This design was run with a modified .lib file in place of the original IHP SG13G2 PDK's. Gate delays, capacitances and power were changed (see the excerpt below), so these are not the results of the original IHP SG13G2. The PDK's .lef, .gds and wire RC files are unchanged.

$ cat src/rtl/line_buf_sched.sv
// line_buf_sched: control for a ring of NUM_BUFS line buffers.
// Each incoming line is steered into the next free buffer. Lines are popped to
// the window stage in the order they were written. When no buffer is free, the
// whole line is dropped and a sticky overflow flag is set. Pixel data does not
// pass through this block; it only drives write gates, pop strobes and selects.
//
// Ports:
//   clk_i, rst_i      clock, asynchronous active-high reset
//   in_beat_i         input beat valid
//   in_line_start_i   first beat of a line (qualified by in_beat_i)
//   in_line_end_i     last beat of a line (qualified by in_beat_i)
//   out_ready_i       downstream can take a whole line (sampled only in IDLE)
//   buf_line_end_i    read-side line_end of each buffer
//   wr_en_o           one-hot push gate (combinational)
//   wr_sel_o          index of the buffer being written
//   pop_line_o        one-cycle pop strobe per buffer
//   rd_sel_o          read mux select
//   rd_active_o       a line read is in progress
//   occupancy_o       committed unread lines, 0..NUM_BUFS
//   overflow_o        sticky: at least one line was dropped
//   clr_overflow_i    clears overflow_o (a simultaneous new drop wins)
module line_buf_sched #(
  parameter  int NUM_BUFS = 4,
  localparam int IDX_W    = $clog2(NUM_BUFS)
) (
  input  logic                clk_i,
  input  logic                rst_i,
  input  logic                in_beat_i,
  input  logic                in_line_start_i,
  input  logic                in_line_end_i,
  input  logic                out_ready_i,
  input  logic [NUM_BUFS-1:0] buf_line_end_i,
  output logic [NUM_BUFS-1:0] wr_en_o,
  output logic [IDX_W-1:0]    wr_sel_o,
  output logic [NUM_BUFS-1:0] pop_line_o,
  output logic [IDX_W-1:0]    rd_sel_o,
  output logic                rd_active_o,
  output logic [IDX_W:0]      occupancy_o,
  output logic                overflow_o,
  input  logic                clr_overflow_i
);

  typedef enum logic [1:0] {
    ST_IDLE = 2'd0,
    ST_POP  = 2'd1,
    ST_READ = 2'd2
  } rd_state_e;

  localparam logic [IDX_W:0]   FULL_OCC = (IDX_W+1)'(NUM_BUFS);
  localparam logic [IDX_W-1:0] LAST_IDX = IDX_W'(NUM_BUFS - 1);

  // Ring increment; NUM_BUFS need not be a power of two.
  function automatic logic [IDX_W-1:0] next_idx(input logic [IDX_W-1:0] idx);
    if (idx == LAST_IDX) begin
      next_idx = {IDX_W{1'b0}};
    end else begin
      next_idx = idx + IDX_W'(1'b1);
    end
  endfunction

  rd_state_e        state_r, state_nxt_s;
  logic [IDX_W-1:0] wr_idx_r, rd_idx_r;
  logic [IDX_W:0]   occupancy_r;
  logic             drop_r, in_line_r, overflow_r;

  logic start_beat_s, end_beat_s, start_drop_s;
  logic drop_eff_s, in_line_eff_s, wr_go_s, commit_s, pop_s;

  assign start_beat_s = in_beat_i & in_line_start_i;
  assign end_beat_s   = in_beat_i & in_line_end_i;
  assign pop_s        = (state_r == ST_POP);

  // Committed lines sit contiguously just behind wr_idx. So wr_idx can only hold
  // an unread line when the ring is full. The other busy case is the buffer
  // that is currently being popped or read.
  assign start_drop_s = (occupancy_r == FULL_OCC) ||
                        ((state_r != ST_IDLE) && (wr_idx_r == rd_idx_r));

  // The start beat uses its own fresh decision, which also covers single-beat lines.
  assign drop_eff_s    = start_beat_s ? start_drop_s : drop_r;
  assign in_line_eff_s = start_beat_s | in_line_r;
  assign wr_go_s       = in_beat_i & in_line_eff_s & ~drop_eff_s;
  assign commit_s      = end_beat_s & in_line_eff_s & ~drop_eff_s;

  // One-hot push gate for the buffer being written.
  always_comb begin
    wr_en_o = {NUM_BUFS{1'b0}};
    if (wr_go_s && !rst_i) begin
      wr_en_o[wr_idx_r] = 1'b1;
    end else begin
      wr_en_o = {NUM_BUFS{1'b0}};
    end
  end

  // Write-side state: line tracking, drop decision, ring pointer and sticky overflow.
  always_ff @(posedge clk_i or posedge rst_i) begin
    if (rst_i) begin
      wr_idx_r   <= {IDX_W{1'b0}};
      drop_r     <= 1'b0;
      in_line_r  <= 1'b0;
      overflow_r <= 1'b0;
    end else begin
      if (start_beat_s) begin
        drop_r    <= start_drop_s;
        in_line_r <= 1'b1;
      end
      // A line end closes the line; a dropped line's drop flag clears here.
      if (end_beat_s) begin
        drop_r    <= 1'b0;
        in_line_r <= 1'b0;
      end
      if (commit_s) begin
        wr_idx_r <= next_idx(wr_idx_r);
      end
      if (start_beat_s && start_drop_s) begin
        overflow_r <= 1'b1;
      end else if (clr_overflow_i) begin
        overflow_r <= 1'b0;
      end
    end
  end

  // Occupancy counter: +1 on commit, -1 on pop; both together leave it unchanged.
  always_ff @(posedge clk_i or posedge rst_i) begin
    if (rst_i) begin
      occupancy_r <= {(IDX_W+1){1'b0}};
    end else begin
      case ({commit_s, pop_s})
        2'b10:   occupancy_r <= occupancy_r + (IDX_W+1)'(1'b1);
        2'b01:   occupancy_r <= occupancy_r - (IDX_W+1)'(1'b1);
        default: occupancy_r <= occupancy_r;
      endcase
    end
  end

  // Read FSM state register and read pointer.
  always_ff @(posedge clk_i or posedge rst_i) begin
    if (rst_i) begin
      state_r  <= ST_IDLE;
      rd_idx_r <= {IDX_W{1'b0}};
    end else begin
      state_r <= state_nxt_s;
      if ((state_r == ST_READ) && buf_line_end_i[rd_idx_r]) begin
        rd_idx_r <= next_idx(rd_idx_r);
      end
    end
  end

  // Read FSM next state: the wait in IDLE enforces at least one idle cycle between lines.
  always_comb begin
    state_nxt_s = state_r;
    case (state_r)
      ST_IDLE: begin
        if ((occupancy_r != {(IDX_W+1){1'b0}}) && out_ready_i) begin
          state_nxt_s = ST_POP;
        end else begin
          state_nxt_s = ST_IDLE;
        end
      end
      ST_POP:  state_nxt_s = ST_READ;
      ST_READ: begin
        // Only the selected buffer's line_end counts.
        if (buf_line_end_i[rd_idx_r]) begin
          state_nxt_s = ST_IDLE;
        end else begin
          state_nxt_s = ST_READ;
        end
      end
      default: state_nxt_s = ST_IDLE;
    endcase
  end

  // Pop strobe decoded from the registered state and read pointer.
  always_comb begin
    pop_line_o = {NUM_BUFS{1'b0}};
    if (pop_s) begin
      pop_line_o[rd_idx_r] = 1'b1;
    end else begin
      pop_line_o = {NUM_BUFS{1'b0}};
    end
  end

  assign rd_active_o = (state_r == ST_READ);
  assign wr_sel_o    = wr_idx_r;
  assign rd_sel_o    = rd_idx_r;
  assign occupancy_o = occupancy_r;
  assign overflow_o  = overflow_r;

endmodule

$ cat config.mk
export PLATFORM = ihp-sg13g2
export DESIGN_NAME = line_buf_sched
export DESIGN_NICKNAME = d
export VERILOG_FILES = /design/src/rtl/line_buf_sched.sv
export SDC_FILE = /design/constraint.sdc
export NUM_CORES = 1
export LEC_CHECK = 0
export BUFFER_PORTS_ARGS = -buffer_cell sg13g2_buf_2
export CAP_MARGIN = 20
export CELL_PAD_IN_SITES_DETAIL_PLACEMENT = 2
export CELL_PAD_IN_SITES_GLOBAL_PLACEMENT = 2
export CORE_ASPECT_RATIO = 1.1
export CORE_MARGIN = 20
export CORE_UTILIZATION = 28
export DETAILED_ROUTE_END_ITERATION = 16
export LIB_FILES = /design/modified/sg13g2_stdcell_typ_1p20V_25C.lib
export PLACE_DENSITY = 0.87
export SETUP_SLACK_MARGIN = 0.2
export SLEW_MARGIN = 20
export SYNTH_ARGS = -nofsm -noshare
export SYNTH_HDL_FRONTEND = slang
export SYNTH_SLANG_ARGS = --single-unit
$ cat constraint.sdc
create_clock -name clk_i -period 0.9 [get_ports clk_i]
set_input_delay 0.09 -clock clk_i [delete_from_list [all_inputs] [get_ports clk_i]]
set_output_delay 0.09 -clock clk_i [all_outputs]
set_load 0.05 [all_outputs]
$ cat ihp-sg13g2_excerpts/config.mk
# Excerpt of ihp-sg13g2/config.mk
# A value set with ?= is a default, which the design's own settings replace.
export DONT_USE_CELLS += \
sg13g2_lgcp_1 \
sg13g2_sighold \
sg13g2_slgcp_1 \
sg13g2_dfrbp_2
export IO_PLACER_V ?= Metal2
export IO_PLACER_H ?= Metal3
export CORE_MARGIN ?= 17.5
export PLACE_DENSITY ?= 0.65
export MIN_ROUTING_LAYER    ?= Metal2
export MAX_ROUTING_LAYER    ?= Metal5
$ cat ihp-sg13g2_excerpts/tech.lef
# Excerpt of ihp-sg13g2/lef/sg13g2_tech.lef
LAYER Metal2
  TYPE ROUTING ;
  DIRECTION VERTICAL ;
  PITCH 0.48 ;
  WIDTH 0.20 ;
END Metal2
LAYER Metal3
  TYPE ROUTING ;
  DIRECTION HORIZONTAL ;
  PITCH 0.42 ;
  WIDTH 0.20 ;
END Metal3
LAYER Metal4
  TYPE ROUTING ;
  DIRECTION VERTICAL ;
  PITCH 0.48 ;
  WIDTH 0.20 ;
END Metal4
LAYER Metal5
  TYPE ROUTING ;
  DIRECTION HORIZONTAL ;
  PITCH 0.42 ;
  WIDTH 0.20 ;
END Metal5
# Excerpt of ihp-sg13g2/lef/sg13g2_stdcell.lef
SITE CoreSite
  CLASS CORE ;
  SIZE 0.48 BY 3.78 ;
END CoreSite
$ cat ihp-sg13g2_excerpts/setRC.tcl
# Excerpt of ihp-sg13g2/setRC.tcl
# kohm/um and pF/um, for estimates until the routed wires are extracted.
set_layer_rc -layer Metal2 -resistance 2.53519E-03 -capacitance 1.69121E-04
set_layer_rc -layer Metal3 -resistance 1.54329E-03 -capacitance 1.82832E-04
set_layer_rc -layer Metal4 -resistance 6.31424E-04 -capacitance 1.66454E-04
set_layer_rc -layer Metal5 -resistance 6.84051E-04 -capacitance 8.57431E-05
set_wire_rc -signal -resistance 2.07259E-03 -capacitance 1.73072E-04
set_wire_rc -clock -resistance 2.48603E-03 -capacitance 1.44812E-04
$ cat ihp-sg13g2_excerpts/modified/cells.lib
/* Modified .lib (not the original IHP SG13G2 values) */
/* Excerpt of the modified library that the flow read. It holds, for a selection of cell families,
   the type with the most instances after synthesis (run 1). It also covers part of the worst setup
   path after layout (run 1). Some of that path's arcs have their delay table, with only the index
   points near the path's slews and loads. Of an arc's conditions, only those that set its delay on
   the path are kept. Further tables are examples, with their first few index points only. Other
   cells, attributes and tables are omitted. */
/* /design/modified/sg13g2_stdcell_typ_1p20V_25C.lib (modified) */
library (sg13g2_stdcell_typ_1p20V_25C) {
  delay_model : table_lookup;
  capacitive_load_unit (1,pf);
  leakage_power_unit : "1pW";
  time_unit : "1ns";
  voltage_unit : "1V";
  nom_voltage : 1.2;
  power_lut_template (POWER_7x7ds1) {
    variable_1 : input_transition_time;
    variable_2 : total_output_net_capacitance;
  }
  lu_table_template (TIMING_DELAY_7x7ds1) {
    variable_1 : input_net_transition;
    variable_2 : total_output_net_capacitance;
  }
  power_lut_template (passive_POWER_7x1ds1) {
    variable_1 : input_transition_time;
  }
  cell (sg13g2_a22oi_1) {
    area : 10.8486;
    cell_leakage_power : 127.756;
    pin (Y) {
      direction : "output";
      function : "!((A1*A2)+(B1*B2))";
      timing () {
        related_pin : "B2";
        timing_sense : negative_unate;
        timing_type : combinational;
        when : "(A1 * !A2)";
        cell_rise (TIMING_DELAY_7x7ds1) {
          index_1 ("0.0186, 0.0966");
          index_2 ("0.001, 0.0234");
          values ( \
            "0.0322587, 0.119653", \
            "0.0506341, 0.142991" \
          );
        }
      }
    }
    pin (A1) {
      direction : "input";
      capacitance : 0.00328983;
      rise_capacitance : 0.0032654;
      fall_capacitance : 0.00331425;
    }
    pin (A2) {
      direction : "input";
      capacitance : 0.00328143;
      rise_capacitance : 0.00333588;
      fall_capacitance : 0.00322699;
    }
    pin (B1) {
      direction : "input";
      capacitance : 0.00322014;
      rise_capacitance : 0.00336555;
      fall_capacitance : 0.00307474;
    }
    pin (B2) {
      direction : "input";
      capacitance : 0.00319631;
      rise_capacitance : 0.00326352;
      fall_capacitance : 0.00312912;
    }
  }
  cell (sg13g2_and3_1) {
    area : 12.7008;
    cell_leakage_power : 162.795;
    pin (X) {
      direction : "output";
      function : "(A*B*C)";
      timing () {
        related_pin : "A";
        timing_sense : positive_unate;
        timing_type : combinational;
        cell_rise (TIMING_DELAY_7x7ds1) {
          index_1 ("0.0186, 0.0966");
          index_2 ("0.001, 0.0234, 0.039");
          values ( \
            "0.0818094, 0.150612, 0.190619", \
            "0.110747, 0.180014, 0.220283" \
          );
        }
      }
    }
    pin (A) {
      direction : "input";
      capacitance : 0.00273858;
      rise_capacitance : 0.00273089;
      fall_capacitance : 0.00274626;
    }
    pin (B) {
      direction : "input";
      capacitance : 0.00271556;
      rise_capacitance : 0.00276105;
      fall_capacitance : 0.00267007;
    }
    pin (C) {
      direction : "input";
      capacitance : 0.00272428;
      rise_capacitance : 0.00278274;
      fall_capacitance : 0.00266582;
    }
  }
  cell (sg13g2_buf_1) {
    area : 7.2576;
    pin (X) {
      direction : "output";
      function : "A";
      timing () {
        related_pin : "A";
        timing_sense : positive_unate;
        timing_type : combinational;
        cell_fall (TIMING_DELAY_7x7ds1) {
          index_1 ("0.0186, 0.0966, 0.174");
          index_2 ("0.001, 0.0234");
          values ( \
            "0.0469015, 0.096023", \
            "0.0760784, 0.126501", \
            "0.0938247, 0.145483" \
          );
        }
      }
    }
    pin (A) {
      direction : "input";
      capacitance : 0.00316875;
      rise_capacitance : 0.00320982;
      fall_capacitance : 0.00312767;
    }
  }
  cell (sg13g2_buf_2) {
    area : 9.072;
    pin (X) {
      direction : "output";
      function : "A";
      timing () {
        related_pin : "A";
        timing_sense : positive_unate;
        timing_type : combinational;
        cell_fall (TIMING_DELAY_7x7ds1) {
          index_1 ("0.0186, 0.0966");
          index_2 ("0.001, 0.0468");
          values ( \
            "0.0543325, 0.109086", \
            "0.0866225, 0.142533" \
          );
        }
      }
    }
    pin (A) {
      direction : "input";
      capacitance : 0.00366696;
      rise_capacitance : 0.0037282;
      fall_capacitance : 0.00360573;
    }
  }
  cell (sg13g2_dfrbpq_1) {
    area : 48.9888;
    cell_leakage_power : 576.883;
    pin (Q) {
      direction : "output";
      function : "IQ";
      timing () {
        related_pin : "CLK";
        timing_sense : non_unate;
        timing_type : rising_edge;
        cell_rise (TIMING_DELAY_7x7ds1) {
          index_1 ("0.0186, 0.0966, 0.174");
          index_2 ("0.001, 0.0234");
          values ( \
            "0.17038, 0.241496", \
            "0.211332, 0.283075", \
            "0.239312, 0.310923" \
          );
        }
      }
    }
    pin (CLK) {
      direction : "input";
      capacitance : 0.00360058;
      rise_capacitance : 0.00386016;
      fall_capacitance : 0.00329775;
      internal_power () {
        rise_power (passive_POWER_7x1ds1) {
          index_1 ("0.0186, 0.0966");
          values ( \
            "0.0151341, 0.0146049" \
          );
        }
      }
    }
    pin (D) {
      direction : "input";
      capacitance : 0.00184551;
      rise_capacitance : 0.00183239;
      fall_capacitance : 0.00185864;
    }
    pin (RESET_B) {
      direction : "input";
      capacitance : 0.00661266;
      rise_capacitance : 0.00662557;
      fall_capacitance : 0.00660189;
    }
    ff (IQ,IQN) {
      clear : "RESET_B'";
      clocked_on : "CLK";
      next_state : "D";
    }
  }
  cell (sg13g2_inv_1) {
    area : 5.4432;
    cell_leakage_power : 95.7649;
    pin (Y) {
      direction : "output";
      function : "!(A)";
      internal_power () {
        related_pin : "A";
        rise_power (POWER_7x7ds1) {
          index_1 ("0.0186, 0.0966");
          index_2 ("0.001, 0.0234");
          values ( \
            "0.00217127, 0.00279212", \
            "0.00217063, 0.00244652" \
          );
        }
      }
    }
    pin (A) {
      direction : "input";
      capacitance : 0.00381371;
      rise_capacitance : 0.00388254;
      fall_capacitance : 0.00374489;
    }
  }
  cell (sg13g2_inv_2) {
    area : 7.2576;
    pin (Y) {
      direction : "output";
      function : "!(A)";
      timing () {
        related_pin : "A";
        timing_sense : negative_unate;
        timing_type : combinational;
        cell_fall (TIMING_DELAY_7x7ds1) {
          index_1 ("0.0186, 0.0966");
          index_2 ("0.001, 0.0468");
          values ( \
            "0.0155725, 0.0645002", \
            "0.0307963, 0.105524" \
          );
        }
      }
    }
    pin (A) {
      direction : "input";
      capacitance : 0.00754759;
      rise_capacitance : 0.00768261;
      fall_capacitance : 0.00741256;
    }
  }
  cell (sg13g2_mux4_1) {
    area : 38.1024;
    cell_leakage_power : 334.782;
    pin (X) {
      direction : "output";
      function : "(A0*(!S0*!S1))+(A1*(S0*!S1))+(A2*(!S0*S1))+(A3*(S0*S1))";
      timing () {
        related_pin : "A0";
        timing_sense : positive_unate;
        timing_type : combinational;
        cell_rise (TIMING_DELAY_7x7ds1) {
          index_1 ("0.0186, 0.0966, 0.174");
          index_2 ("0.001, 0.0234");
          values ( \
            "0.0879955, 0.138992", \
            "0.109085, 0.160168", \
            "0.126722, 0.178412" \
          );
        }
      }
    }
    pin (A0) {
      direction : "input";
      capacitance : 0.00322758;
      rise_capacitance : 0.00327802;
      fall_capacitance : 0.00317715;
    }
    pin (A1) {
      direction : "input";
      capacitance : 0.0032013;
      rise_capacitance : 0.00324864;
      fall_capacitance : 0.00315397;
    }
    pin (A2) {
      direction : "input";
      capacitance : 0.00322602;
      rise_capacitance : 0.00327445;
      fall_capacitance : 0.00317759;
    }
    pin (A3) {
      direction : "input";
      capacitance : 0.00329766;
      rise_capacitance : 0.00334473;
      fall_capacitance : 0.00325058;
    }
    pin (S0) {
      direction : "input";
      capacitance : 0.00956858;
      rise_capacitance : 0.0114036;
      fall_capacitance : 0.0077336;
    }
    pin (S1) {
      direction : "input";
      capacitance : 0.00582094;
      rise_capacitance : 0.00588503;
      fall_capacitance : 0.00575685;
    }
  }
  cell (sg13g2_nand2_1) {
    area : 7.2576;
    cell_leakage_power : 85.3079;
    pin (Y) {
      direction : "output";
      function : "!(A*B)";
      timing () {
        related_pin : "A";
        timing_sense : negative_unate;
        timing_type : combinational;
        cell_rise (TIMING_DELAY_7x7ds1) {
          index_1 ("0.0186, 0.0966, 0.174");
          index_2 ("0.001, 0.0234, 0.039");
          values ( \
            "0.0197647, 0.0755685, 0.113184", \
            "0.0380239, 0.112676, 0.151633", \
            "0.047136, 0.142078, 0.185688" \
          );
        }
      }
    }
    pin (A) {
      direction : "input";
      capacitance : 0.00378057;
      rise_capacitance : 0.00383521;
      fall_capacitance : 0.00372593;
    }
    pin (B) {
      direction : "input";
      capacitance : 0.00390134;
      rise_capacitance : 0.0040558;
      fall_capacitance : 0.00374686;
    }
  }
  cell (sg13g2_nor3_1) {
    area : 9.072;
    cell_leakage_power : 74.1656;
    pin (Y) {
      direction : "output";
      function : "!(A+B+C)";
      timing () {
        related_pin : "A";
        timing_sense : negative_unate;
        timing_type : combinational;
        cell_rise (TIMING_DELAY_7x7ds1) {
          index_1 ("0.0186, 0.0966");
          index_2 ("0.001, 0.0234, 0.039");
          values ( \
            "0.0905846, 0.32521, 0.486328", \
            "0.120761, 0.357521, 0.519143" \
          );
        }
      }
    }
    pin (A) {
      direction : "input";
      capacitance : 0.00352285;
      rise_capacitance : 0.00347505;
      fall_capacitance : 0.00357063;
    }
    pin (B) {
      direction : "input";
      capacitance : 0.00353604;
      rise_capacitance : 0.0035248;
      fall_capacitance : 0.0035473;
    }
    pin (C) {
      direction : "input";
      capacitance : 0.00339155;
      rise_capacitance : 0.00348213;
      fall_capacitance : 0.00330097;
    }
  }
  cell (sg13g2_o21ai_1) {
    area : 9.072;
    cell_leakage_power : 167.165;
    pin (Y) {
      direction : "output";
      function : "!((A1+A2)*B1)";
      timing () {
        related_pin : "A1";
        timing_sense : negative_unate;
        timing_type : combinational;
        cell_rise (TIMING_DELAY_7x7ds1) {
          index_1 ("0.0186, 0.0966, 0.174");
          index_2 ("0.001, 0.0234");
          values ( \
            "0.043447, 0.145358", \
            "0.0619764, 0.166421", \
            "0.0740246, 0.184447" \
          );
        }
      }
    }
    pin (A1) {
      direction : "input";
      capacitance : 0.00320297;
      rise_capacitance : 0.00329097;
      fall_capacitance : 0.00311497;
    }
    pin (A2) {
      direction : "input";
      capacitance : 0.00317357;
      rise_capacitance : 0.00335116;
      fall_capacitance : 0.00299598;
    }
    pin (B1) {
      direction : "input";
      capacitance : 0.00304915;
      rise_capacitance : 0.00313464;
      fall_capacitance : 0.00296366;
    }
  }
  cell (sg13g2_or4_1) {
    area : 14.5152;
    cell_leakage_power : 98.0461;
    pin (X) {
      direction : "output";
      function : "(A+B+C+D)";
      timing () {
        related_pin : "A";
        timing_sense : positive_unate;
        timing_type : combinational;
        cell_rise (TIMING_DELAY_7x7ds1) {
          index_1 ("0.0186, 0.0966, 0.174");
          index_2 ("0.001, 0.0234, 0.039");
          values ( \
            "0.048636, 0.0987775, 0.130591", \
            "0.0796536, 0.129685, 0.161509", \
            "0.101087, 0.152008, 0.183716" \
          );
        }
      }
    }
    pin (A) {
      direction : "input";
      capacitance : 0.00279488;
      rise_capacitance : 0.0028091;
      fall_capacitance : 0.00278065;
    }
    pin (B) {
      direction : "input";
      capacitance : 0.00269692;
      rise_capacitance : 0.00273483;
      fall_capacitance : 0.00265902;
    }
    pin (C) {
      direction : "input";
      capacitance : 0.00266154;
      rise_capacitance : 0.0027166;
      fall_capacitance : 0.00260649;
    }
    pin (D) {
      direction : "input";
      capacitance : 0.00257287;
      rise_capacitance : 0.0026855;
      fall_capacitance : 0.00246025;
    }
  }
  cell (sg13g2_xnor2_1) {
    area : 14.5152;
    cell_leakage_power : 175.29;
    pin (Y) {
      direction : "output";
      function : "!(A^B)";
      timing () {
        related_pin : "A";
        timing_sense : non_unate;
        timing_type : combinational;
        cell_rise (TIMING_DELAY_7x7ds1) {
          index_1 ("0.0186, 0.0966");
          index_2 ("0.001, 0.0234, 0.039");
          values ( \
            "0.0348135, 0.119306, 0.176862", \
            "0.0524402, 0.139893, 0.197683" \
          );
        }
      }
      internal_power () {
        related_pin : "B";
        rise_power (POWER_7x7ds1) {
          index_1 ("0.0186, 0.0966, 0.174");
          index_2 ("0.001, 0.0234");
          values ( \
            "0.00922741, 0.00918906", \
            "0.00883627, 0.00901914", \
            "0.00884274, 0.00903531" \
          );
        }
      }
    }
    pin (A) {
      direction : "input";
      capacitance : 0.00601532;
      rise_capacitance : 0.00605083;
      fall_capacitance : 0.0059798;
    }
    pin (B) {
      direction : "input";
      capacitance : 0.00544449;
      rise_capacitance : 0.00546728;
      fall_capacitance : 0.0054217;
    }
  }
}
The following results are with the modified .lib, not the original.
Yosys cells after proc, flatten, opt, wreduce, memory -nomap -nowiden
Index checks and enable logic that the tools add are counted.
- memories: 0
- memory bits (read-only): 0
- bits in latches: 0
- RAM bits: 0
- flip-flop bits (word level): 12
- word-level logic and storage cells: 66
- bits of input ports: 11
- output and inout port bits: 17
- order comparisons: 4
- $add $sub $neg: 4
- shift-type cells: 0
- muxes and demuxes: 20
- $mul: 0
- reduce and logical (&&, ||, !) cells: 15
- divide/modulo/power cells: 0
- equal/unequal tests: 8
- bitwise operators: 8
- operator list (cell ; number):
    2-to-1 mux 1 bit ; 10
    equality test 2 bit, second input constant ; 4
    2-to-1 mux 4 bit ; 2
    nonzero test 2 bit ; 4
    logical AND 1 bit ; 7
    bitwise AND 1 bit ; 6
    < comparator 2 x 3 -> 1 bit, second input constant ; 2
    2-to-1 mux 2 bit ; 3
    one-hot mux 2 bit (3 select lines) ; 1
    one-hot mux 3 bit (2 select lines) ; 1
    adder 2 x 1 -> 2 bit, second input constant ; 2
    demux 1 bit (select 2 bit) ; 2
    equality test 2 x 1 -> 1 bit, second input constant ; 2
    greater-or-equal comparator 2 x 1 -> 1 bit, second input constant ; 2
    adder 3 x 1 -> 3 bit, second input constant ; 1
    equality test 3 bit, second input constant ; 1
    nonzero test 3 bit ; 1
    subtractor 3 x 1 -> 3 bit, second input constant ; 1
    binary-select mux 1 bit (select 2 bit) ; 1
    equality test 2 bit ; 1
    logical NOT 2 bit ; 1
    logical NOT 1 bit ; 1
    logical OR 1 bit ; 1
    NOT 1 bit ; 1
    OR 1 bit ; 1

Logic depth before layout (Yosys ltp)
Gate-level depths: netlist (run 1).
- depth in word-level cells: 8
- gate-level depth with buffers: 5
- mapped depth without buffers: 5

Least setup slack after synthesis (run 1)
Ideal clock, no wire load.
- path type: reg2out
- start point: register occupancy_r[0], in the netlist occupancy_o[0]
- end point: output wr_en_o[0]
- data required time: 0.810 ns
- buffers on the path: 0
- stages on the path, launching flop included: 5
- setup slack: -0.687 ns
- arrival time: 1.497 ns
- cells stage by stage: dfrbpq_1 > nor2_2 > a21oi_1 > a21oi_1 > nor4_1
- word-level cells in the longest chain between the ends: 7
- ends and longest elaborated chain (what ; line ; text):
    start, declared ; 63 ; logic [IDX_W:0] occupancy_r;
    start signal, assigned ; 126 ; occupancy_r <= {(IDX_W+1){1'b0}};
    start signal, assigned ; 129 ; 2'b10: occupancy_r <= occupancy_r + (IDX_W+1)'(1'b1);
    start signal, assigned ; 130 ; 2'b01: occupancy_r <= occupancy_r - (IDX_W+1)'(1'b1);
    equality test 3 bit ; 76 ; assign start_drop_s = (occupancy_r == FULL_OCC) ||
    logical OR 1 bit ; 76 ;
    2-to-1 mux 1 bit ; - ;
    NOT 1 bit ; 82 ; assign wr_go_s = in_beat_i & in_line_eff_s & ~drop_eff_s;
    bitwise AND 1 bit ; 82 ;
    logical AND 1 bit ; 88 ; if (wr_go_s && !rst_i) begin
    2-to-1 mux 4 bit ; 88 ;
    end, declared ; 33 ; output logic [NUM_BUFS-1:0] wr_en_o,
Every way passes these cells.

Use of the excerpt's cells after synthesis (run 1)
- cells by type (cell type ; number ; area (sq um)):
    dfrbpq_1 ; 12 ; 587.9
    inv_1 ; 12 ; 65.3
    xnor2_1 ; 9 ; 130.6
    nand2_1 ; 7 ; 50.8
    nor3_1 ; 5 ; 45.4
    a22oi_1 ; 3 ; 32.5
    o21ai_1 ; 3 ; 27.2
    mux4_1 ; 1 ; 38.1
    or4_1 ; 1 ; 14.5
    and3_1 ; 1 ; 12.7
    types not in the excerpt (13) ; 23 ; 252.2
    total ; 77 ; 1257.3

Slew, load and delay along the final worst setup path (run 1)
With extracted wires. A load is pins plus wire; the timer also models wire resistance, so a delay can differ from the table's value at that load.
- path type: reg2reg
- clock arrival at the launching flip-flop: 0.1631 ns
- arcs (cell type ; pins ; transitions ; input wire delay (ns) ; input transition (ns) ; output load (pF) ; arc delay (ns) ; arrival at the output (ns)):
    dfrbpq_1 ; CLK -> Q ; rise -> rise ; 0.0000 ; 0.0720 ; 0.0105 ; 0.2287 ; 0.3917
    inv_2 ; A -> Y ; rise -> fall ; 0.0001 ; 0.0567 ; 0.0136 ; 0.0398 ; 0.4317
    buf_1 ; A -> X ; fall -> fall ; 0.0001 ; 0.0290 ; 0.0070 ; 0.0639 ; 0.4957
    buf_1 ; A -> X ; fall -> fall ; 0.0001 ; 0.0275 ; 0.0058 ; 0.0607 ; 0.5565
    buf_1 ; A -> X ; fall -> fall ; 0.0001 ; 0.0244 ; 0.0070 ; 0.0622 ; 0.6188
    buf_1 ; A -> X ; fall -> fall ; 0.0001 ; 0.0275 ; 0.0061 ; 0.0615 ; 0.6803
    buf_1 ; A -> X ; fall -> fall ; 0.0001 ; 0.0253 ; 0.0054 ; 0.0590 ; 0.7394
    buf_1 ; A -> X ; fall -> fall ; 0.0001 ; 0.0234 ; 0.0102 ; 0.0689 ; 0.8084
    buf_1 ; A -> X ; fall -> fall ; 0.0002 ; 0.0360 ; 0.0064 ; 0.0653 ; 0.8738
    buf_2 ; A -> X ; fall -> fall ; 0.0001 ; 0.0262 ; 0.0104 ; 0.0687 ; 0.9426
    buf_1 ; A -> X ; fall -> fall ; 0.0002 ; 0.0254 ; 0.0036 ; 0.0551 ; 0.9979
    buf_1 ; A -> X ; fall -> fall ; 0.0000 ; 0.0191 ; 0.0040 ; 0.0536 ; 1.0515
    buf_1 ; A -> X ; fall -> fall ; 0.0000 ; 0.0198 ; 0.0072 ; 0.0608 ; 1.1124
    buf_1 ; A -> X ; fall -> fall ; 0.0001 ; 0.0278 ; 0.0047 ; 0.0586 ; 1.1710
    a22oi_1 ; B2 -> Y ; fall -> rise ; 0.0000 ; 0.0219 ; 0.0047 ; 0.0475 ; 1.2186
- arrival time: 1.2186 ns
- data required time: 0.9364 ns
- setup slack: -0.2822 ns

The following results are with the modified .lib, not the original.
==> key figures, run 1 <==
Job
  • Max_cap viols: 0

Min path
  • Worst min-delay path class: input port to flip-flop
  • Hold Crit Start: clr_overflow_i

Setup path
  • Top cell by count, worst path: buf_1
  • Crit path DAT: 1.22 ns
  • Buf/Inv on CP: 13
  • Delay-heaviest family, CP: buffers and inverters
  • Slowest library cell on the worst path: dfrbpq_1
  • CP Capture Type: flip-flop
  • CP Max Fanout: 2
  • Crit. Startpoint: in_line_r$_DFFE_PP0P_
  • Crit Path Class: flip-flop to flip-flop
  • CP startpoint kind: flip-flop
  • Req. time, crit path: 0.94 ns
  • Crit path cell chain: inv_2, buf_1, buf_1, buf_1, buf_1, buf_1, buf_1, buf_1, buf_2, buf_1, buf_1, buf_1, buf_1, a22oi_1
  • Worst flop-to-flop path startpoint: in_line_r$_DFFE_PP0P_
  • Worst stage delay on the critical path: 0.23 ns

Finish
  • Nets: 163
  • # fillers: roughly 240
  • P&R area growth vs syn: 89.5%
  • Diodes inserted: 0
  • Share of layout cells above drive strength 1: 51.0%
  • FF+latch area: 604 µm²
  • Multi-input gate area: 715 µm²
  • Finished Layout Cells: 151
  • Design area: approximately 0.0024 mm²

CTS
  • CTS Buf Count: 3
  • Clock Sinks: 12
  • Longest Clk Path Bufs: 2
  • Root Buffer: buf_2
  • H-tree levels: 1
  • Worst-Skew Late Latency: 0.17 ns
  • TritonCTS clock tree: done
  • Clk slew on worst S/H paths: 0.07 ns

STA
  • Clock Skew: 0.0106 ns
  • Final min period: around 1.2 ns
  • RSZ-0062 raised after global routing: true
  • Endpoints failing setup: 15
  • Fmax: 846 MHz
  • Slew Limit Fails: 0
  • Worst-margin pin slew: 0.192 ns
  • Max-fanout violation count: 0
  • Setup_tns: -2.69 ns
  • Relative slew slack: between 90% and 100%
  • Final Cycle Share: 131%
  • Final Worst Setup Slack: -0.282 ns
  • Fin. Hold Viols: 0

Yosys
  • Synth unique cells: 23
  • Top cell type's share of synthesized area: between 40% and 50%
  • Synth warnings: 1
  • Ranking of synthesized cells by area: dfrbpq_1 (47%), xnor2_1 (10%), inv_1 (5.2%)
  • Syn Area/Cell: 16.3 µm²
  • Mapped cell area: ~0.0013 mm²
  • Register area share after synthesis: a little under half
  • Mapped Nets: 88
  • Largest area contributor in the netlist: dfrbpq_1
  • Cells after Synth: 77
  • Synth Register Bits: 12

Global route
  • First-pass GRT wire length: 6180 µm
  • Largest net degree at the start of global routing: 9
  • Initial antenna violation count: 0
  • Vias in the first global route: roughly 860
  • Total GRT Usage: about 5.0%
  • Total grt overflow: 0

Route
  • Antenna viol nets, final: 0
  • DR WL/cell: 32.1 µm
  • Via density: approximately 5.7
  • Drt pass-1 iters: 4
  • DRT iter0 DRCs: 60
  • Residual DRC: 0
  • Aggregate routed wire length: 4840 µm
  • Total vias in the final route: 866

Floorplanning
  • Tap cell count: 0
  • Core area: 0.00407 mm²
  • Die H: 110 µm
  • Die Area: 0.0115 mm²
  • Initial Util: 30.9%
  • I/O pin count: 28
  • Die width: 104 µm
  • Site Rows: 17

Power
  • PD cells: 2170 mW/mm²
  • Clk pwr share: roughly 5%
  • Switching portion of total power: 32.2%
  • Sequential share of power: 31.5%
  • P_int: 3.51 mW
  • Peak VDD IR: between 0.015 and 0.02 V
  • Leakage power: 111 nW
  • Combinational share of power: between 60% and 70%
  • Switching Power: around 1.7 mW

Placed design
  • Hpwl dp: 2910 µm
  • Post-Place Worst Slack: -0.0369 ns
  • Number of instances in the placed design: 121
  • Placed inst area: between 0.0015 and 0.002 mm²
  • GP Congestion: 0.528
  • Port Buffers: 27

Run status
  • Failing checks: negative setup slack
  • Status: finished with violations
[registers in the layout (all words and copies together), names as in the netlist]
name         count
state_r          2
occupancy_o      3
wr_sel_o         2
drop_r           1
rd_sel_o         2
in_line_r        1
overflow_o       1
[cell usage after synthesis (all sizes together)]
library cell	number
or4	1
or2	1
nor2	2
dfrbpq	12
a21oi	3
nor3	5
nand2b	1
and3	1
inv	12
nor4	5
nor2b	1
nand3	5
a221oi	1
a22oi	3
nand2	7
o21ai	3
mux2	1
and2	1
xnor2	9
mux4	1
a21o	2
[cell usage in the layout (no fill, tap or decap), drive strengths merged]
master  instances
a21oi           3
or4             1
dfrbpq         12
nor3            5
xnor2           9
nand3           5
o21ai           3
nor4            5
nor2b           1
and3            1
a22oi           3
or2             1
a21o            2
buf            74
a221oi          1
mux2            1
nand2b          1
mux4            1
and2            1
nand2           7
nor2            2
inv            12
[layout make-up]
cell class,count,share of cell area (%)
clock buffer,4,1.45
multi-input combinational,53,30.0
inverter,12,2.89
timing repair buffer,70,40.3
sequential,12,25.4
[kinds of logic after synthesis]
logic type | count (synthesis) | share of synthesized area (%)
AO/OA/AOI/OAI | 12 | 10.1
flip-flops | 12 | 46.8
XOR/XNOR | 9 | 10.4
AND/OR/NAND/NOR | 30 | 22.9
buffers and inverters | 12 | 5.20
multiplexers | 2 | 4.62
[power groups by stage]
stage | combinational [mW] | sequential, mW | clock (mW)
2_1_floorplan | 0.766 | 1.98 | 0
3_3_place_gp | 1.72 | 1.58 | 0
3_5_place_dp | 1.78 | 1.59 | 0
4_1_cts | 2.61 | 1.57 | 0.261
5_1_grt | 3.41 | 1.64 | 0.288
6_report | 3.28 | 1.63 | 0.265
[timing repair]
| item | in CTS | in global routing |
|---|---|---|
| pin swaps | 12 | 7 |
| gates resized for setup | 46 | 24 |
| setup buffers | 23 | 3 |
| hold buffers | 0 | 0 |
| endpoints found under the setup margin | 27 | 28 |
[path summary, 6_finish.rpt]
kind	end	slack (ns)	cells past startpoint
worst min-delay path	overflow_o$_DFFE_PP0P_	0.03	2
worst max register to register	in_line_r$_DFFE_PP0P_	-0.28	14
worst max-delay path	in_line_r$_DFFE_PP0P_	-0.28	14
min in group asynchronous	occupancy_o[1]$_DFFE_PP0P_	0.34	2
worst min register to register	overflow_o$_DFFE_PP0P_	0.33	2
max in group asynchronous	wr_sel_o[1]$_DFFE_PP0P_	0.38	3
[metal layers]
layer	vias up	wire [µm]	share of wire, %	GRT usage [%]
Metal5	-	0	0	0
Metal4	0	34	0.70	0
Metal3	10	1730	36	5.96
Metal2	428	3080	64	15.5
Metal1	428	-	-	-
[per-stage QoR]
stage / utilization [%] / power, mW / hold slack, ns
finish: 58.5 / 5.18 / 0.0335
global route: 58.5 / 5.34 / 0.0209
CTS: 53.2 / 4.45 / 0.0356
detailed placement: 42.0 / 3.36 / 0.215
global placement: 42.0 / 3.29 / 0.214
floorplan: - / 2.74 / 0.158
(Power assumes the default switching activity.)
==> run 2: changes to the inputs <==
--- a/config.mk
+++ b/config.mk
@@ -13,6 +13,7 @@
 export CORE_MARGIN = 20
 export CORE_UTILIZATION = 28
 export DETAILED_ROUTE_END_ITERATION = 16
+export HOLD_SLACK_MARGIN = 0.06
 export LIB_FILES = /design/modified/sg13g2_stdcell_typ_1p20V_25C.lib
 export PLACE_DENSITY = 0.87
 export SETUP_SLACK_MARGIN = 0.2
The following results are with the modified .lib, not the original.
==> run 2 against run 1 <==
Sequential share of layout area down 0.12 points. Die area is the same. Register-to-register slack got worse by 0.04 ns. Highest routed layer unchanged. Critical endpoint is now occupancy_o[1]$_DFFE_PP0P_. The run still ends with negative setup slack unresolved. Total power shrank 0.35%. Worst setup slack got worse by 0.038 ns.
==> key figures, run 2 (synthesis results as in run 1) <==
Run status
  • Status: finished with violations
  • Failing checks: negative setup slack

Setup path
  • Crit Path Class: flip-flop to flip-flop
  • Worst stage delay on the critical path: 0.23 ns (about the same)
  • Delay-heaviest family, CP: buffers and inverters
  • CP Max Fanout: 2 (unchanged)
  • Crit path cell chain: inv_2, nor4_2, buf_1, buf_1, buf_1, buf_2, a221oi_1, mux2_2, nand3_1
  • Buf/Inv on CP: 5 (-8)
  • CP startpoint kind: flip-flop
  • Top cell by count, worst path: buf_1
  • Req. time, crit path: 0.94 ns (about the same)
  • Crit path DAT: 1.26 ns (+0.04 ns)
  • Slowest library cell on the worst path: dfrbpq_1
  • CP Capture Type: flip-flop

Finish
  • Nets: 163 (unchanged)
  • Diodes inserted: 0 (unchanged)
  • P&R area growth vs syn: 90.3%
  • Max reg flops: 3 (unchanged)
  • Design area: 0.00239 mm² (+0.46%)
  • Share of layout cells above drive strength 1: 51.7% (+0.66 points)
  • Commonest non-fill, non-tap cell in the layout: buf_1
  • Most frequent cells in the layout: buf_1 (25), buf_2 (24), buf_8 (13)

Placed design
  • GP Congestion: 0.528 (unchanged)
  • Port Buffers: 27 (unchanged)
  • Hpwl dp: 2910 µm (unchanged)
  • Placed inst area: 0.00171 mm² (unchanged)

Floorplanning
  • Core area: 0.00407 mm² (unchanged)
  • Die width: 104 µm (unchanged)
  • Site Rows: 17 (unchanged)
  • Tap cell count: 0 (unchanged)
  • I/O pin count: 28 (unchanged)
  • Die H: 110 µm (unchanged)
  • Die Area: 0.0115 mm² (unchanged)
  • Initial Util: 30.9% (unchanged)

Route
  • Via density: 5.87 (+2.3%)
  • Total vias in the final route: 886 (+2.3%)
  • Aggregate routed wire length: 4920 µm (+1.6%)
  • Antenna viol nets, final: 0 (unchanged)
  • Drt pass-1 iters: 3 (-1)
  • DRT iter0 DRCs: 52 (-13%)
  • Residual DRC: 0 (unchanged)
  • DR WL/cell: 32.6 µm (+1.6%)

CTS
  • H-tree levels: 1 (unchanged)
  • Clk slew on worst S/H paths: 0.08 ns (about the same)
  • TritonCTS clock tree: done
  • Longest Clk Path Bufs: 2 (unchanged)
  • Clock Sinks: 12 (unchanged)
  • Root Buffer: buf_2
  • Worst-Skew Late Latency: 0.17 ns (about the same)
  • CTS Buf Count: 3 (unchanged)

Min path
  • Worst min-delay path class: input port to flip-flop

Global route
  • Vias in the first global route: 887 (+3.3%)
  • Total GRT Usage: 5.32% (+0.28 points)
  • Total grt overflow: 0 (unchanged)
  • Largest net degree at the start of global routing: 9 (unchanged)
  • Initial antenna violation count: 0 (unchanged)
  • First-pass GRT wire length: 6560 µm (+6.1%)

STA
  • RSZ-0062 raised after global routing: true
  • Endpoints failing setup: 14 (-1)
  • Fin. Hold Viols: 0 (unchanged)
  • Worst-margin pin slew: 0.236 ns (+0.0437 ns)
  • Final Cycle Share: 136% (+4.2 points)
  • WHS: 0.0844 ns (+0.0509 ns)
  • Slew Limit Fails: 0 (unchanged)
  • Fmax: 820 MHz (-3.1%)
  • Max-fanout violation count: 0 (unchanged)
  • Final Worst Setup Slack: -0.320 ns (-0.0376 ns)
  • Clock Skew: 0.00582 ns (-0.00474 ns)
  • Final min period: 1.22 ns (+0.0376 ns)
  • Relative slew slack: 90.6% (-1.7 points)

Power
  • Combinational share of power: 63.3% (about the same)
  • Peak VDD IR: 0.0147 V (-17%)
  • Leakage power: 111 nW (-0.35%)
  • Switching Power: 1.65 mW (-0.81%)
  • Clk pwr share: 5.1% (about the same)
  • Switching portion of total power: 32.1% (-0.15 points)
  • PD cells: 2160 mW/mm² (-0.80%)
  • Pwr Total: 5.16 mW (-0.35%)
  • Sequential share of power: 31.6% (about the same)
  • P_int: 3.50 mW (-0.13%)

Job
  • Max_cap viols: 0 (unchanged)
==> run 2: area by class of cell <==
class	instances	area, µm²
Fill cell	240	1680
Clock buffer	4	34.5
Multi-Input combinational cell	53	715
Sequential cell	12	604
Inverter	12	68.9
Timing Repair Buffer	70	971
==> run 2: metrics by stage <==
step | TNS [ns] | worst slack, ns | instances | util [%]
final | -3.09 | -0.320 | 151 | 58.8
after global routing | -3.98 | -0.354 | 151 | 58.8
after CTS | -2.01 | -0.199 | 149 | 53.6
after detailed placement | -0.0555 | -0.0369 | 121 | 42.0
after global placement | 0 | 0.0221 | 121 | 42.0
after floorplan | -1.49 | -0.213 | 77 | -
==> run 2: per-layer routing <==
layer   wire length [µm]  part of all wire [%]  global-route usage, %
Metal5                 0                     0                      0
Metal2              3090                    63                   16.4
Metal4               171                   3.5                      0
Metal3              1650                    34                   6.25
==> run 2: final timing paths <==
check / from / endpoint / slack [ns] / depth (start not counted)
setup / recovery: in_line_r$_DFFE_PP0P_ / occupancy_o[1]$_DFFE_PP0P_ / -0.32 / 9
hold / removal: out_ready_i / state_r[0]$_DFF_PP0_ / 0.08 / 3
setup reg to reg: in_line_r$_DFFE_PP0P_ / occupancy_o[1]$_DFFE_PP0P_ / -0.32 / 9
hold reg to reg: overflow_o$_DFFE_PP0P_ / overflow_o$_DFFE_PP0P_ / 0.35 / 2
max in group asynchronous: rst_i / wr_sel_o[1]$_DFFE_PP0P_ / 0.39 / 3
min in group asynchronous: rst_i / occupancy_o[1]$_DFFE_PP0P_ / 0.33 / 2
==> run 2: repair_timing <==
action                                  in CTS  in global routing
setup buffers                               23                  2
hold buffers                                 1                  0
hold endpoints to repair                     1                  0
pin swaps                                   12                  6
endpoints found under the setup margin      27                 28
cloned                                       0                  0
gates resized for setup                     46                 25
==> run 2: tightest hold or removal path: cells and delay by family <==
kind	cells	cell delay [ns]
buffers and inverters	2	0.09
AND/OR/NAND/NOR	1	0.05
==> run 2: power groups by stage <==
stage	Sequential (mW)	Clock, mW	Combinational (mW)
floorplan	1.98	0	0.766
global placement	1.58	0	1.72
detailed placement	1.59	0	1.78
CTS	1.57	0.261	2.61
global route	1.64	0.294	3.40
finish	1.63	0.266	3.26
==> run 3: changes to the inputs <==
--- a/config.mk
+++ b/config.mk
@@ -5,17 +5,18 @@
 export SDC_FILE = /design/constraint.sdc
 export NUM_CORES = 1
 export LEC_CHECK = 0
+export ABC_AREA = 1
 export BUFFER_PORTS_ARGS = -buffer_cell sg13g2_buf_2
 export CAP_MARGIN = 20
 export CELL_PAD_IN_SITES_DETAIL_PLACEMENT = 2
 export CELL_PAD_IN_SITES_GLOBAL_PLACEMENT = 2
 export CORE_ASPECT_RATIO = 1.1
 export CORE_MARGIN = 20
-export CORE_UTILIZATION = 28
+export CORE_UTILIZATION = 26
 export DETAILED_ROUTE_END_ITERATION = 16
 export HOLD_SLACK_MARGIN = 0.06
 export LIB_FILES = /design/modified/sg13g2_stdcell_typ_1p20V_25C.lib
-export PLACE_DENSITY = 0.87
+export PLACE_DENSITY = 0.85
 export SETUP_SLACK_MARGIN = 0.2
 export SLEW_MARGIN = 20
 export SYNTH_ARGS = -nofsm -noshare
The following results are with the modified .lib, not the original.
==> run 3 against run 2 <==
The flow still finishes with violations (negative setup slack). Synthesized area is 0.29% lower. Die area is 4.6% higher. Total power is 4.8% lower. Utilization is 8.3 points lower. Final cell count is 2.0% higher. Sequential cell count stayed put. Non-clock buffer count is 7 lower. Worst setup slack better by 0.078 ns. Clock-buffer cell count is 1 lower. Combinational power is 5% lower. Clock skew is 0.0047 ns lower.
==> key figures, run 3 <==
Yosys
  • Synth Register Bits: 12 (unchanged)
  • Synth unique cells: 19 (-17%)
  • Synth warnings: 1 (unchanged)
  • Largest area contributor in the netlist: dfrbpq_1
  • Mapped cell area: 0.00125 mm² (-0.29%)
  • Top cell type's share of synthesized area: 46.9% (+0.13 points)
  • Syn Area/Cell: 14.2 µm² (-13%)
  • Ys flop type: dfrbpq_1
  • Ranking of synthesized cells by area: dfrbpq_1 (47%), xnor2_1 (9.3%), nand3_1 (8.0%)
  • Most frequent cell after synthesis: inv_1
  • Register area share after synthesis: 46.9% (+0.13 points)
  • Cells after Synth: 88 (+14%)
  • Post-synth top cells: inv_1 (18), dfrbpq_1 (12), nand2_1 (11), nand3_1 (11), xnor2_1 (8)
  • Mapped Nets: 99 (+13%)

Route
  • Total vias in the final route: 749 (-15%)
  • Drt pass-1 iters: 4 (+1)
  • Aggregate routed wire length: 3890 µm (-21%)
  • DR WL/cell: 25.2 µm (-22%)
  • DRT iter0 DRCs: 29 (-44%)
  • Residual DRC: 0 (unchanged)
  • Antenna viol nets, final: 0 (unchanged)
  • Via density: 4.86 (-17%)

Setup path
  • CP startpoint kind: flip-flop
  • Buf/Inv on CP: 4 (-1)
  • Delay-heaviest family, CP: simple AND/OR/NAND/NOR gates
  • Crit path cell chain: or2_1, nand2_2, o21ai_1, a21oi_2, nand2_2, inv_2, nand2_2, inv_2, nand3_1, inv_2, buf_8
  • Req. time, crit path: 0.81 ns (-0.13 ns)
  • Worst stage delay on the critical path: 0.21 ns (-0.02 ns)
  • Slowest library cell on the worst path: dfrbpq_1
  • CP Max Fanout: 4 (+2)
  • CP Capture Type: primary output
  • Crit Path Class: flip-flop to primary output
  • Crit path DAT: 1.05 ns (-0.21 ns)

STA
  • Fmax: 876 MHz (+6.8%)
  • RSZ-0062 raised after global routing: true
  • Relative slew slack: 93.6% (+3.1 points)
  • Final min period: 1.14 ns (-0.0778 ns)
  • Slew Limit Fails: 0 (unchanged)
  • Fin. Hold Viols: 0 (unchanged)
  • Final Worst Setup Slack: -0.242 ns (+0.0778 ns)
  • Max-fanout violation count: 0 (unchanged)
  • Endpoints failing setup: 17 (+3)
  • Final Cycle Share: 127% (-8.6 points)
  • Worst-margin pin slew: 0.159 ns (-0.0768 ns)
  • Clock Skew: 0.00112 ns (-0.00471 ns)

CTS
  • TritonCTS clock tree: done
  • Longest Clk Path Bufs: 2 (unchanged)
  • CTS Buf Count: 3 (unchanged)
  • Clock Sinks: 12 (unchanged)
  • Worst-Skew Late Latency: 0.16 ns (about the same)
  • Clk slew on worst S/H paths: 0.07 ns (about the same)
  • Root Buffer: buf_2
  • H-tree levels: 1 (unchanged)

Floorplanning
  • Die Area: 0.0120 mm² (+4.6%)
  • Die H: 113 µm (+2.3%)
  • Initial Util: 28.0% (-2.9 points)
  • I/O pin count: 28 (unchanged)
  • Die width: 106 µm (+2.2%)
  • Tap cell count: 0 (unchanged)
  • Core area: 0.00447 mm² (+9.9%)
  • Site Rows: 18 (+1)

Power
  • Leakage power: 132 nW (+20%)
  • Pwr Total: 4.91 mW (-4.8%)
  • Peak VDD IR: 0.0162 V (+9.7%)
  • PD cells: 2170 mW/mm² (+0.77%)

Run status
  • Status: finished with violations
  • Failing checks: negative setup slack

Finish
  • Multi-input gate area: 611 µm² (-14%)
  • P&R area growth vs syn: 80.3%
  • Nets: 167 (+2.5%)
  • Commonest non-fill, non-tap cell in the layout: buf_2
  • # fillers: 297 (+24%)
  • Max reg flops: 3 (unchanged)
  • Most frequent cells in the layout: buf_2 (27), buf_8 (16), buf_1 (15)
  • Diodes inserted: 0 (unchanged)
  • FF+latch area: 602 µm² (-0.30%)
  • Share of layout cells above drive strength 1: 54.5% (+2.9 points)

Global route
  • Vias in the first global route: 828 (-6.7%)
  • Initial antenna violation count: 0 (unchanged)
  • Busiest layer in global routing: Metal2
  • Total GRT Usage: 4.66% (-0.67 points)
  • First-pass GRT wire length: 5790 µm (-12%)
  • Total grt overflow: 0 (unchanged)
  • GR Util Metal2: 12.6% (-3.8 points)
  • Metal3 Usage GRT: 6.75% (+0.51 points)
  • Largest net degree at the start of global routing: 8 (-1)
  • Metal4 Resource Use GR: 0% (unchanged)

Placed design
  • Hpwl dp: 2890 µm (-0.80%)
  • Port Buffers: 27 (unchanged)
  • GP Congestion: 0.539 (+2.2%)
  • Post-Place Worst Slack: -0.0949 ns (-0.0580 ns)

Min path
  • Worst min-delay path class: input port to flip-flop

Job
  • Max_cap viols: 0 (unchanged)
run 3: changes by cell type in the layout (fill, tap and decap cells not counted), moves of 3 or more:
cell | previous run | this run
inv_2 | 2 | 8
nand3_1 | 5 | 11
a22oi_1 | 3 | 0
buf_1 | 25 | 15
nor4_2 | 5 | 0
buf_2 | 24 | 27
nand2_2 | 2 | 7
buf_8 | 13 | 16
o21ai_1 | 3 | 7
run 3: cell families after synthesis:
family          Yosys count  synth area share [%]
compound gates           11                  8.68
simple gates             37                  25.6
xor+xnor                  9                  10.4
buf+inv                  19                  8.39
flops                    12                  46.9
run 3: repair_timing:
| action | 4_1_cts | 5_1_grt |
|---|---|---|
| pin swaps | 14 | 10 |
| endpoints found under the hold margin | 1 | 0 |
| gates cloned | 0 | 0 |
| gates resized for setup | 46 | 19 |
| hold buffers | 1 | 0 |
| setup buffers | 10 | 8 |
| setup endpoints to repair | 25 | 26 |
run 3: final timing paths:
path | start | to | slack [ns] | cells after the start
worst max-delay path | state_r[1]$_DFF_PP0_ | wr_en_o[0] | -0.24 | 11
worst min-delay path | out_ready_i | state_r[0]$_DFF_PP0_ | 0.07 | 3
worst max register to register | state_r[1]$_DFF_PP0_ | occupancy_o[2]$_DFFE_PP0P_ | -0.20 | 10
worst min register to register | in_line_r$_DFFE_PP0P_ | in_line_r$_DFFE_PP0P_ | 0.31 | 2
max in group asynchronous | rst_i | occupancy_o[0]$_DFFE_PP0P_ | 0.40 | 4
min in group asynchronous | rst_i | in_line_r$_DFFE_PP0P_ | 0.30 | 3
run 3: through the flow:
step | instances | cell area [µm²] | TNS (ns) | util [%] | hold slack [ns]
after detailed placement | 132 | 1690 | -0.408 | 37.8 | 0.212
after global placement | 132 | 1690 | -0.128 | 37.8 | 0.211
after CTS | 146 | 2120 | -1.50 | 47.3 | 0.0625
after floorplan | 88 | 1320 | -0.716 | - | 0.159
after global routing | 154 | 2260 | -3.30 | 50.5 | 0.0648
final | 154 | 2260 | -2.01 | 50.5 | 0.0666
run 3: metal layers:
metal | vias up | wire length, µm
Metal5 | - | 0
Metal4 | 0 | 21
Metal3 | 4 | 1480
Metal2 | 325 | 2390
Metal1 | 420 | -
run 3: final cells by class:
cell class	instances	area share (%)
Clock buffer	3	1.20
Inverter	19	6.02
Multi-Input combinational cell	57	27.0
Sequential cell	12	26.6
Timing Repair Buffer	63	39.1
run 3: worst min-delay path, delay by kind of cell:
| family | cells | cell delay (ns) |
|---|---|---|
| buffers and inverters | 1 | 0.05 |
| AND/OR/NAND/NOR | 1 | 0.04 |
| AO/OA/AOI/OAI | 1 | 0.02 |
run 3: where the power goes:
group          total, mW  internal [mW]  switching (mW)
clock              0.228         0.0992           0.129
sequential          1.57           1.48          0.0927
combinational       3.11           1.74            1.37
